$ cat src/rtl/uart_tx_fifo.sv
// uart_tx_fifo: byte queue between the store write-select stage and the UART transmitter
module uart_tx_fifo #(
  parameter int DEPTH = 8,
  parameter int WIDTH = 8,
  parameter int CNT_W = $clog2(DEPTH) + 1
) (
  input  logic             clk,
  input  logic             rst_n,
  input  logic             wr_en,
  input  logic [WIDTH-1:0] wr_data,
  input  logic             flush,
  input  logic             ovf_clr,
  output logic             tx_valid,
  output logic [WIDTH-1:0] tx_data,
  input  logic             tx_ready,
  output logic             full,
  output logic             empty,
  output logic [CNT_W-1:0] level,
  output logic             overflow
);
  localparam int PW = $clog2(DEPTH);
  logic [WIDTH-1:0] mem [DEPTH];
  logic [PW-1:0] rd_ptr, wr_ptr, rd_ptr_nxt, wr_ptr_nxt;
  logic [CNT_W-1:0] level_nxt;
  logic pop, push_ok, drop, overflow_nxt;
  assign full = level == CNT_W'(DEPTH);
  assign empty = level == '0;
  assign tx_valid = !empty;
  assign tx_data = mem[rd_ptr];
  // A full queue still takes a push when the head leaves the same cycle; flush overrides all traffic
  always_comb begin
    pop = tx_valid && tx_ready;
    push_ok = wr_en && (!full || pop);
    drop = wr_en && full && !pop;
    rd_ptr_nxt = flush ? '0 : rd_ptr + PW'(pop);
    wr_ptr_nxt = flush ? '0 : wr_ptr + PW'(push_ok);
    level_nxt = flush ? '0 : level + CNT_W'(push_ok) - CNT_W'(pop);
    overflow_nxt = drop ? 1'b1 : ovf_clr ? 1'b0 : overflow;
  end
  // Pointer, occupancy and sticky overflow registers
  always_ff @(posedge clk or negedge rst_n) begin
    if (!rst_n) begin
      rd_ptr <= '0;
      wr_ptr <= '0;
      level <= '0;
      overflow <= 1'b0;
    end else begin
      rd_ptr <= rd_ptr_nxt;
      wr_ptr <= wr_ptr_nxt;
      level <= level_nxt;
      overflow <= overflow_nxt;
    end
  end
  // Storage array; cleared on reset so the head reads zero out of reset
  always_ff @(posedge clk or negedge rst_n) begin
    if (!rst_n) begin
      for (int i = 0; i < DEPTH; i++) mem[i] <= '0;
    end else if (push_ok && !flush) begin
      mem[wr_ptr] <= wr_data;
    end
  end
endmodule

$ cat config.mk
export PLATFORM = asap7
export DESIGN_NAME = uart_tx_fifo
export DESIGN_NICKNAME = d
export VERILOG_FILES = /design/src/rtl/uart_tx_fifo.sv
export SDC_FILE = /design/constraint.sdc
export NUM_CORES = 1
export LEC_CHECK = 0
export BUFFER_PORTS_ARGS = -buffer_cell BUFx2_ASAP7_75t_R
export CORE_ASPECT_RATIO = 1.25
export CORE_MARGIN = 3
export CORE_UTILIZATION = 45
export CORNER = BC
export CTS_CLUSTER_DIAMETER = 25
export DETAILED_ROUTE_END_ITERATION = 7
export PLACE_DENSITY = 0.65
export SYNTH_ARGS = -nofsm -noshare
export SYNTH_HDL_FRONTEND = slang
export SYNTH_SLANG_ARGS = --single-unit
$ cat constraint.sdc
# times in ps, capacitances in fF
create_clock -name clk -period 279 [get_ports clk]
set_clock_uncertainty 20 [all_clocks]
set_input_delay 41.85 -clock clk [delete_from_list [all_inputs] [get_ports clk]]
set_output_delay 41.85 -clock clk [all_outputs]
set_load 1 [all_outputs]
==> Word level (Yosys, flattened, before mapping) <==
Cells that the tools add are included.
{ "op_classes": {"add_sub_neg": 4, "order_cmp": 3, "n_eq_ne": 1, "n_mux": 11, "n_bitwise": 2, "reduce_logical": 13} }
{ "ops": {"columns": ["op", "n"], "rows": [
  ["64-bit bitwise mux", 1],
  ["8-bit binary-select mux with 3-bit select", 1],
  ["8-bit demux with 3-bit select", 1],
  ["8-bit 2-to-1 mux", 3],
  ["4-bit greater-or-equal comparator, second input constant", 2],
  ["3-bit inverter with 4-bit output", 2],
  ["3-bit by 1-bit adder with 3-bit output", 2],
  ["1-bit logical AND", 6],
  ["3-bit 2-to-1 mux", 2],
  ["4-bit by 1-bit adder with 4-bit output", 1],
  ["4-bit == test, second input constant", 1],
  ["1-bit zero test", 4],
  ["4-bit zero test", 1],
  ["4-bit by 1-bit less-than comparator with 1-bit output, second input constant", 1],
  ["4-bit 2-to-1 mux", 1],
  ["4-bit by 1-bit subtractor with 4-bit output", 1],
  ["1-bit 2-to-1 mux", 2],
  ["2-bit nonzero test", 1],
  ["1-bit logical OR", 1]
]} }
{ "word_totals": {"ff_bits": 75, "inputBits": 14, "output_inout_bits": 16} }

==> Longest topological paths before layout <==
Gate-level depths: netlist of run 1.
{ "depth": {"word_depth": 8, "ltp_mapped": 10, "depth_no_buf": 8} }

==> Worst setup path before layout of run 1 <==
Ideal clock, no wire load.
{ "synth_path": {"path_kind": "reg2reg", "startpoint": "register level[1]", "endpoint": "register level[2]", "setup_time_ps": 14.6, "t_arrival_ps": 214.8, "setup_slack_ps": 29.6, "stages_incl_launch_ff": 10, "period_less_slack_ps": 249.4, "cell_sequence": "DFFASRHQNx1 > AND4x1 > BUFx3 > OR2x2 > NOR2x1 > AOI21x1 > FAx1 > XNOR2x2 > XNOR2x2 > AND2x2"} }
{ "synth_via": {"elab_chain_len": 8} }
{ "synth_lines": {"columns": ["element", "line_no", "source"], "rows": [
  ["start, declared", "18", "output logic [CNT_W-1:0] level,"],
  ["start signal, assigned", "50", "level <= level_nxt;"],
  ["4-bit zero test (*)", "27", "assign empty = level == '0;"],
  ["net empty", "17", "output logic empty,"],
  ["1-bit zero test (*)", "28", "assign tx_valid = !empty;"],
  ["1-bit logical AND (*)", "32", "pop = tx_valid && tx_ready;"],
  ["1-bit logical OR", "33", "push_ok = wr_en && (!full || pop);"],
  ["1-bit logical AND", "33", null],
  ["4-bit by 1-bit adder with 4-bit output", "37", "level_nxt = flush ? '0 : level + CNT_W'(push_ok) - CNT_W'(pop);"],
  ["4-bit by 1-bit subtractor with 4-bit output (*)", "37", null],
  ["4-bit 2-to-1 mux (*)", "37", null],
  ["net level_nxt[2]", "24", "logic [CNT_W-1:0] level_nxt;"]
]} }
Mark *: on every way through the listed nets, which the timed path passes. The rest lies on a longest branch.
A chain may end at the register's enable or synchronous reset.

==> Worst setup path after layout of run 1 <==
{ "layout_path": {"startpoint": "register rd_ptr[1]", "endpoint": "output port tx_data[2]"} }
{ "layout_via": {"elab_chain_len": 4} }
{ "layout_lines": {"columns": ["element", "line_no", "source"], "rows": [
  ["start, declared", "23", "logic [PW-1:0] rd_ptr, wr_ptr, rd_ptr_nxt, wr_ptr_nxt;"],
  ["start signal, assigned", "48", "rd_ptr <= rd_ptr_nxt;"],
  ["3-bit inverter with 4-bit output (implied by the code)", "29", "assign tx_data = mem[rd_ptr];"],
  ["8-bit binary-select mux with 3-bit select", "29", null],
  ["8-bit 2-to-1 mux (implied by the code) (2 in series)", "29", null],
  ["end, declared", "14", "output logic [WIDTH-1:0] tx_data,"]
]} }
No other way between the ends. The select of a mux whose other input is x is not followed.

==> results of run 1 <==
[flip-flops by register name, indices dropped and copies added, names as in the netlist]
signal    flops
level         4
overflow      1
mem          64
rd_ptr        3
wr_ptr        3
[kinds of logic after synthesis]
family,count (synthesis)
DFF,75
AOI/OAI and AO/OA,123
buffers and inverters,102
other,1
xor gates and xnor gates,8
adders and majority gates,1
and+or+nand+nor,145
[timing repair]
| item | in CTS | in global routing |
|---|---|---|
| setup buffers | 3 | 0 |
| pin swaps | 8 | 2 |
| resized for setup | 14 | 0 |
| setup endpoints to repair | 8 | 8 |
| endpoints found under the hold margin | 46 | 0 |
| hold buffers | 13 | 0 |
| gates cloned | 6 | 0 |
[area by class of cell]
cell class,instances,share of cell area
multi-input cells,277,0.3710
tie cells,75,0.04403
repair buffers,69,0.09746
inverters,71,0.04188
clock buffers,14,0.02505
well taps,94,0.03679
clock inverters,2,0.002153
flip-flops and latches,75,0.3816
[per-stage QoR]
step | hold WS [ps] | worst slack [ps] | total power [mW] | instance area [um^2] | TNS (ps)
final | 0.5871 | -5.660 | 1.695 | 74.50 | -27.72
after global routing | 1.796 | -12.73 | 1.753 | 74.50 | -89.00
after CTS | 2.050 | -4.868 | 1.703 | 74.50 | -27.36
after detailed placement | 28.23 | 40.36 | 1.321 | 69.24 | 0
after global placement | 28.24 | 40.14 | 1.318 | 69.24 | 0
after floorplan | 4.947 | 29.59 | 1.174 | 65.61 | 0
[power groups by stage]
stage	Combinational, mW	Clock (mW)	Sequential [mW]
detailed placement	0.773	0	0.548
global route	0.878	0.331	0.543
CTS	0.845	0.320	0.539
global placement	0.771	0	0.547
floorplan	0.627	0	0.547
finish	0.840	0.317	0.538
[metal layers]
layer  share of wire  up-vias
M1                 -     1678
M2              0.34     2613
M3              0.51      316
M4              0.12       31
M5             0.026        0
M6                 0        0
M7                 0        -
[worst min path at each step]
stage / startpoint / to / slack, ps
finish: rst_n / mem[13] / 0.6
global route: tx_ready / level[3] / 2
CTS: tx_ready / level[3] / 2
detailed placement: mem[7] / mem[7] / 28
global placement: mem[32] / mem[32] / 28
floorplan: rst_n / level[0] / 5
[cells in the final DEF, fill, tap and decap left out, types with 2 or more instances in the layout]
master and n:
OAI21x1 3, AND2x2 17, AO21x1 17, AOI21x1 9, BUFx4 9, BUFx2 37
BUFx3 24, BUFx12 3, INVx1 70, BUFx16f 3, XNOR2x2 6, BUFx12f 3
NOR2x1 4, DFFASRHQNx1 75, AND3x1 60, OA211x2 36, TIEHIx1 75, OR2x2 2
OR3x1 17, AO21x2 49, NAND2x1 39, OA21x2 6, OR2x4 2
[tightest hold or removal path: cells and delay by family]
kind	cells	cell delay (ps)
buffers and inverters	3	54
==> results.sh, run 1 <==
export IMPL_status="finished with violations"
export IMPL_failed_checks="setup timing"
export IMPL_clockBufferDepth=2
export IMPL_diodes=0
export IMPL_synthesis_area_um2=62.37
export IMPL_syn_to_final_growth_pct=19.45
export IMPL_hold_viol_final=0
export IMPL_period_needed_ps=284.7
export IMPL_fin_nets=593
export IMPL_critical_path_depth=7
export IMPL_m3_usage=0.1202
export IMPL_drt_iter0_markers=97
export IMPL_numCtsBuffers=9
export IMPL_switchingPower_uw=575.3
export IMPL_clkPwrFrac=0.187
export IMPL_instances_no_fill=677
export IMPL_syn_inst=455
export IMPL_fp_dieW_um=16.53
export IMPL_relSlewSlack=0.6536
export IMPL_globalRoutem4Util=0.02189
export IMPL_grt_pass1_vias=4216
export IMPL_worstPathMaxFanout=4
export IMPL_p_sw_frac=0.3394
export IMPL_clkSinkCount=75
export IMPL_seqCellArea_um2=28.43
export IMPL_ys_ff_latch=75
export IMPL_fp_dieH_um=19.16
export IMPL_path_class="flop to output pin"
export IMPL_synth_most_common_cell="DFFASRHQNx1"
export IMPL_crit_required_ps=217
export IMPL_synthTopCellsByArea="DFFASRHQNx1 46%, AND3x1 8.4%, AO21x2 8.0%"
export IMPL_yosys_warnings=1
export IMPL_r2r_start="level[3]"
export IMPL_grt_use_total=0.05716
export IMPL_worstReg2RegEnd="level[2]"
export IMPL_wl_mm=1.513
export IMPL_clk_pin_slew_ps=18
export IMPL_m2_usage=0.1192
export IMPL_yosysUniqueCellTypes=32
export IMPL_combPwrFrac=0.495
export IMPL_p_leak_nw=42.58
export IMPL_netlist_top_cells_count="75 x DFFASRHQNx1, 71 x INVx1, 60 x AND3x1"
export IMPL_endpoint="tx_data[2]"
export IMPL_finalCritPeriodShare=1.020
export IMPL_post_drt_wl_per_cell_um=2.235
export IMPL_rrSetupSlack_ps=37
export IMPL_fillers=741
export IMPL_setup_ws_ps=-5.660
export IMPL_synth_compound_area_share=0.2101
export IMPL_tritoncts="built"
export IMPL_top_usage_layer="M3"
export IMPL_gp_congestion=0.5559
export IMPL_async_reset_ff_frac=1.000
export IMPL_num_io_pins=30
export IMPL_yosysSeqAreaShare=0.4558
export IMPL_setup_violations=8
export IMPL_slew_violations=0
export IMPL_netlist_area_leader_share=0.4558
export IMPL_seqPwrFrac=0.317
export IMPL_drv_cap=0
export IMPL_crit_family="buffers and inverters"
export IMPL_placementRows=47
export IMPL_place_hpwl_um=965.2
export IMPL_via_per_inst=6.851
export IMPL_power_internal_mw=1.120
export IMPL_grt_pass1_wl_mm=2.339
export IMPL_powerDensity_nw_per_um2=22750
export IMPL_worstPathArrival_ps=223
export IMPL_grt_max_degree=39
export IMPL_synth_comb_area_leader="compound AO/OA/AOI/OAI gates"
export IMPL_fmax_ghz=3.513
export IMPL_core_area_um2=132.9
export IMPL_worstPathCellList="BUFx6f -> BUFx12f -> BUFx10 -> OA211x2 -> OR3x1 -> AND2x2 -> BUFx2"
export IMPL_cpPeakStageDelay_ps=44
export IMPL_placed_cells=639
export IMPL_drtAntennaViolNets=0
export IMPL_initial_core_util=0.4692
export IMPL_vias=4638
export IMPL_clk_latency_ps=48
export IMPL_htreeDepth=3
export IMPL_layout_drive_gt1_share=0.3551
export IMPL_crit_path_end_kind="output pin"
export IMPL_crit_start="rd_ptr[1]"
export IMPL_drc_errors=0
export IMPL_synth_avg_cell_area_um2=0.1371
export IMPL_reg2regPathDepth=8
export IMPL_first_pass_iters=3
export IMPL_grt_overflow_total=0
export IMPL_cts_root_buf="BUFx4"
export IMPL_vdd_drop_max_v=0.005202
export IMPL_cp_start_kind="flop"
export IMPL_routed_wl_m3_um=771
export IMPL_portBuffers=29
export IMPL_m2_length_um=514
export IMPL_synth_simple_area_share=0.2090
export IMPL_ys_flop_type="DFFASRHQNx1"
export IMPL_worstMarginPinSlew_ps=110.8
export IMPL_wl_m4_um=188
export IMPL_dieArea_um2=316.8
export IMPL_synth_fa_ha_area_frac=0.003273
export IMPL_min_path_type="input port to asynchronous set/reset pin"
export IMPL_yosys_area_share_xor_xnor=0.02080
export IMPL_crit_slowest_cell="DFFASRHQNx1"
export IMPL_final_util=0.5604
export IMPL_multiInputGateArea_um2=27.64
export IMPL_yosysTopAreaCell="DFFASRHQNx1"
export IMPL_critPathBufInv=4
export IMPL_rsz0062_at_grt="true"
(Power assumes the default switching activity.)
==> inputs of run 2 (changes only) <==
Settings changed: BUFFER_PORTS_ARGS -buffer_cell BUFx2_ASAP7_75t_R to not set, DONT_BUFFER_PORTS set to 1, PLACE_DENSITY 0.65 to 0.63, REMOVE_ABC_BUFFERS set to 1.
==> run 2 against run 1 <==
Against the previous run:
- the run now ends clean
- final cell count down 2.5%
- clock power down 2%
- worst setup slack improved by 9.9 ps
- die area did not move
- total power shrank 6.2%
- hold slack better by 2.1 ps
- non-clock buffer count decreased by 16
- sequential share of layout area increased by 1.4 points
- sequential cell count is the same
- critical path depth decreased by 2
- sequential power rose by 2%
- global-route usage shrank 0.48 points
- largest power group unchanged
==> results.sh, run 2 (synthesis results as in run 1) <==
export IMPL_grt_pass1_wl_mm=2.123
export IMPL_status="completed"
export IMPL_hold_depth=3
export IMPL_crit_family="flip-flops"
export IMPL_fin_nets=577
export IMPL_hold_viol_final=0
export IMPL_drv_cap=0
export IMPL_layout_drive_gt1_share=0.3357
export IMPL_tritoncts="built"
export IMPL_finalCritPeriodShare=0.9846
export IMPL_m2_length_um=512
export IMPL_rsz0062_at_grt="false"
export IMPL_largest_reg_flops=64
export IMPL_top_regs="mem: 64 flops, level: 4 flops"
export IMPL_core_area_um2=132.9
export IMPL_hold_path_startpoint="wr_en"
export IMPL_slew_violations=0
export IMPL_htreeDepth=3
export IMPL_placed_cells=605
export IMPL_grt_use_total=0.05235
export IMPL_vdd_drop_max_v=0.005171
export IMPL_cpPeakStageDelay_ps=49
export IMPL_clk_pin_slew_ps=16
export IMPL_min_path_type="input port to flop"
export IMPL_initial_core_util=0.4692
export IMPL_wl_mm=1.471
export IMPL_worstPathArrival_ps=213
export IMPL_post_drt_wl_per_cell_um=2.229
export IMPL_routed_wl_m3_um=784
export IMPL_fmax_ghz=3.640
export IMPL_place_hpwl_um=904.5
export IMPL_clkSinkCount=75
export IMPL_vias=4510
export IMPL_placementRows=47
export IMPL_worstPathCellList="BUFx6f -> BUFx4 -> OA211x2 -> OR3x1 -> AND2x2"
export IMPL_worstMarginPinSlew_ps=117.5
export IMPL_grt_overflow_total=0
export IMPL_final_util=0.5399
export IMPL_powerDensity_nw_per_um2=22160
export IMPL_diodes=0
export IMPL_drc_errors=0
export IMPL_largest_register="mem"
export IMPL_fillers=741
export IMPL_first_pass_iters=4
export IMPL_drtAntennaViolNets=0
export IMPL_gp_congestion=0.5338
export IMPL_cp_start_kind="flop"
export IMPL_routed_top_layer="M5"
export IMPL_worstReg2RegEnd="mem[61]"
export IMPL_numCtsBuffers=9
export IMPL_fp_dieH_um=19.16
export IMPL_clk_latency_ps=47
export IMPL_rrSetupSlack_ps=26
export IMPL_r2r_start="level[0]"
export IMPL_relSlewSlack=0.6329
export IMPL_worstPathMaxFanout=15
export IMPL_reg2regPathDepth=5
export IMPL_final_cell_mix="75 x DFFASRHQNx1, 75 x TIEHIx1, 70 x INVx1, 60 x AND3x1, 49 x AO21x2"
export IMPL_syn_to_final_growth_pct=15.08
export IMPL_finalPower_mw=1.591
export IMPL_worstHoldEndpoint="level[1]"
export IMPL_p_leak_nw=38.11
export IMPL_via_per_inst=6.833
export IMPL_multiInputGateArea_um2=27.64
export IMPL_path_class="flop to output pin"
export IMPL_setup_violations=0
export IMPL_grt_pass1_vias=3927
export IMPL_cts_root_buf="BUFx4"
export IMPL_wl_m4_um=127
export IMPL_period_needed_ps=274.7
export IMPL_seqCellArea_um2=28.43
export IMPL_critPathBufInv=2
export IMPL_clockBufferDepth=2
export IMPL_portBuffers=0
export IMPL_grt_max_degree=42
export IMPL_crit_slowest_cell="DFFASRHQNx1"
export IMPL_crit_required_ps=217
export IMPL_drt_iter0_markers=60
export IMPL_dieArea_um2=316.8
export IMPL_instances_no_fill=660
export IMPL_crit_path_end_kind="output pin"
export IMPL_num_io_pins=30
export IMPL_fp_dieW_um=16.53
## run 2: cell types whose count changed in the layout (fill, tap and decap cells not counted), sizes merged
cell,change
INV,-2
BUF,-15
## run 2: repair_timing
item,4_1_cts,5_1_grt
hold buffers,32,2
setup endpoints to repair,6,2
gates cloned,0,4
setup buffers,1,1
hold endpoints to repair,144,2
## run 2: cell type report
type | instances | share of cell area
tap | 94 | 0.03819
tie | 75 | 0.04570
multi-input combinational | 277 | 0.3851
sequential | 75 | 0.3961
clock buffer | 15 | 0.02702
inverter | 71 | 0.04347
timing repair buffer | 53 | 0.06439
## run 2: layer usage
metal / GRT usage / up-vias
M1: - / 1645
M2: 0.1089 / 2578
M3: 0.1126 / 249
M4: 0.01342 / 38
M5: 0.01733 / 0
M6: 0 / 0
M7: 0 / -
## run 2: how the worst max path moves through the flow
| stage | from | to | slack, ps | cells after the start |
|---|---|---|---|---|
| after floorplan | rd_ptr[1] | tx_data[0] | -54 | 3 |
| after global placement | level[0] | level[2] | 29 | 8 |
| after detailed placement | level[0] | level[2] | 25 | 8 |
| final | rd_ptr[1] | tx_data[7] | 4 | 5 |
| after global routing | rd_ptr[1] | tx_data[7] | 0.6 | 5 |
| after CTS | rd_ptr[1] | tx_data[2] | 7 | 5 |
## run 2: worst register-to-register path, stage delays in order, from the launching register on
cell and delay (ps):
DFFASRHQNx1 67, NAND3x2 32, OA211x2 47, BUFx3 36
AND3x1 26, AO21x2 12
## run 2: stage by stage
step | setup WS, ps | setup TNS [ps] | area (um^2) | hold WS, ps
global route | 0.6009 | 0 | 71.78 | 0.7742
floorplan | -54.38 | -455.1 | 62.46 | 4.947
global placement | 28.96 | 0 | 66.46 | 12.81
finish | 4.286 | 0 | 71.78 | 2.712
detailed placement | 25.40 | 0 | 66.46 | 12.80
CTS | 6.515 | 0 | 70.93 | 0.02264
## run 2: power by group
part | switching, mW | internal [mW]
logic | 0.324 | 0.405
clock network | 0.137 | 0.174
registers | 0.0793 | 0.472
total | 0.540 | 1.05
==> inputs of run 3 (changes only) <==
Settings changed: CTS_CLUSTER_DIAMETER 25 to not set, MAX_ROUTING_LAYER set to M5.
==> run 3 against run 2 <==
Against the previous run:
- die area unchanged
- core utilization shrank 0.14 points
- sequential share of layout area is 0.10 points higher
- clock-buffer cell count rose by 1
- highest routed layer unchanged
==> results.sh, run 3 (synthesis results as in run 1) <==
export IMPL_status="completed"
export IMPL_worstPathMaxFanout=8
export IMPL_final_cell_mix="75 x DFFASRHQNx1, 75 x TIEHIx1, 70 x INVx1, 60 x AND3x1, 49 x AO21x2"
export IMPL_crit_path_end_kind="output pin"
export IMPL_largest_reg_flops=64
export IMPL_clkPwrFrac=0.195
export IMPL_fin_nets=574
export IMPL_drc_errors=0
export IMPL_initial_core_util=0.4692
export IMPL_largest_register="mem"
export IMPL_m2_length_um=522
export IMPL_hold_viol_final=0
export IMPL_worstMarginPinSlew_ps=112.8
export IMPL_placementRows=47
export IMPL_fp_dieH_um=19.16
export IMPL_period_needed_ps=270.9
export IMPL_clkSinkCount=75
export IMPL_rsz0062_at_grt="false"
export IMPL_grt_overflow_total=0
export IMPL_drv_cap=0
export IMPL_path_class="flop to output pin"
export IMPL_wl_m4_um=104
export IMPL_first_pass_iters=3
export IMPL_p_sw_frac=0.3417
export IMPL_layout_drive_gt1_share=0.3333
export IMPL_clockBufferDepth=2
export IMPL_setup_ws_ps=8.103
export IMPL_num_io_pins=30
export IMPL_seqPwrFrac=0.348
export IMPL_min_path_type="input port to flop"
export IMPL_crit_start="rd_ptr[1]"
export IMPL_relSlewSlack=0.6475
export IMPL_whs_ps=1.563
export IMPL_crit_required_ps=217
export IMPL_gp_congestion=0.5819
export IMPL_p_leak_nw=37.91
export IMPL_tritoncts="built"
export IMPL_final_util=0.5385
export IMPL_worstPathArrival_ps=209
export IMPL_fillers=719
export IMPL_slew_violations=0
export IMPL_top_regs="mem: 64 flops, level: 4 flops"
export IMPL_combPwrFrac=0.457
export IMPL_grt_use_total=0.06898
export IMPL_cts_root_buf="BUFx4"
export IMPL_dieArea_um2=316.8
export IMPL_core_area_um2=132.9
export IMPL_numCtsBuffers=9
export IMPL_htreeDepth=3
export IMPL_post_drt_wl_per_cell_um=2.216
export IMPL_place_ws_ps=26.78
export IMPL_place_hpwl_um=910.1
export IMPL_clk_pin_slew_ps=18
export IMPL_vdd_drop_max_v=0.005190
export IMPL_routed_wl_m3_um=801
export IMPL_grt_pass1_wl_mm=2.156
export IMPL_syn_to_final_growth_pct=14.77
export IMPL_drt_iter0_markers=131
export IMPL_grt_max_degree=65
export IMPL_wl_mm=1.458
export IMPL_switchingPower_uw=542.1
export IMPL_routed_top_layer="M5"
export IMPL_power_internal_mw=1.044
export IMPL_r2r_start="level[0]"
export IMPL_via_per_inst=6.793
export IMPL_cp_start_kind="flop"
export IMPL_fp_dieW_um=16.53
export IMPL_tns_ps=0
export IMPL_hold_path_startpoint="wr_en"
export IMPL_powerDensity_nw_per_um2=22160
export IMPL_finalCritPeriodShare=0.9710
export IMPL_grt_pass1_vias=3957
export IMPL_fmax_ghz=3.691
export IMPL_vias=4470
export IMPL_finalPower_mw=1.586
export IMPL_diodes=0
export IMPL_setup_violations=0
export IMPL_portBuffers=0
export IMPL_drtAntennaViolNets=0
export IMPL_clk_latency_ps=47
[run 3: changes by cell type in the layout (fill, tap and decap cells not counted), sizes merged]
cell / previous run / this run
BUF: 68 / 66
[run 3: final timing paths]
| check | end | slack, ps | depth (start not counted) |
|---|---|---|---|
| worst max-delay path | tx_data[6] | 8 | 6 |
| worst min-delay path | level[1] | 2 | 3 |
| worst max register to register | mem[61] | 23 | 5 |
| worst min register to register | mem[32] | 29 | 2 |
| max in group asynchronous | mem[7] | 191 | 4 |
| min in group asynchronous | mem[2] | 2 | 3 |
[run 3: cell type report]
class	count	area, um^2	area share
sequential	75	28.43	0.3971
multi-input combinational	277	27.64	0.3862
timing repair buffer	50	4.418	0.06171
tie	75	3.281	0.04582
inverter	71	3.120	0.04358
tap	94	2.741	0.03829
clock buffer	16	1.954	0.02729
[run 3: per-layer routing]
layer | global-route usage | up-vias
M1 | - | 1639
M3 | 0.1163 | 227
M2 | 0.1108 | 2571
M4 | 0.01463 | 33
M7 | - | -
M6 | - | 0
M5 | 0.01309 | 0
[run 3: critical path: stages, from the launching register on]
cell         delay (ps)
DFFASRHQNx1          49
BUFx6f               19
BUFx4f               20
NAND2x1               7
OA211x2              28
OR3x1                20
AND2x2               17
[run 3: per-stage QoR]
stage	cell area, um^2	instances
detailed placement	66.37	604
global placement	66.37	604
CTS	70.86	653
finish	71.59	658
global route	71.59	658
floorplan	62.46	498
[run 3: power groups by stage]
| stage | logic [mW] | registers [mW] | clock network (mW) |
|---|---|---|---|
| after floorplan | 0.565 | 0.582 | 0 |
| after global placement | 0.659 | 0.561 | 0 |
| after detailed placement | 0.664 | 0.562 | 0 |
| after CTS | 0.710 | 0.553 | 0.310 |
| after global routing | 0.760 | 0.558 | 0.324 |
| final | 0.725 | 0.552 | 0.310 |
[run 3: repair_timing]
| action | 4_1_cts | 5_1_grt |
|---|---|---|
| hold buffers | 32 | 0 |
| endpoints found under the setup margin | 8 | 4 |
| setup buffers | 1 | 1 |
| hold endpoints to repair | 144 | 0 |
| cloned | 0 | 4 |
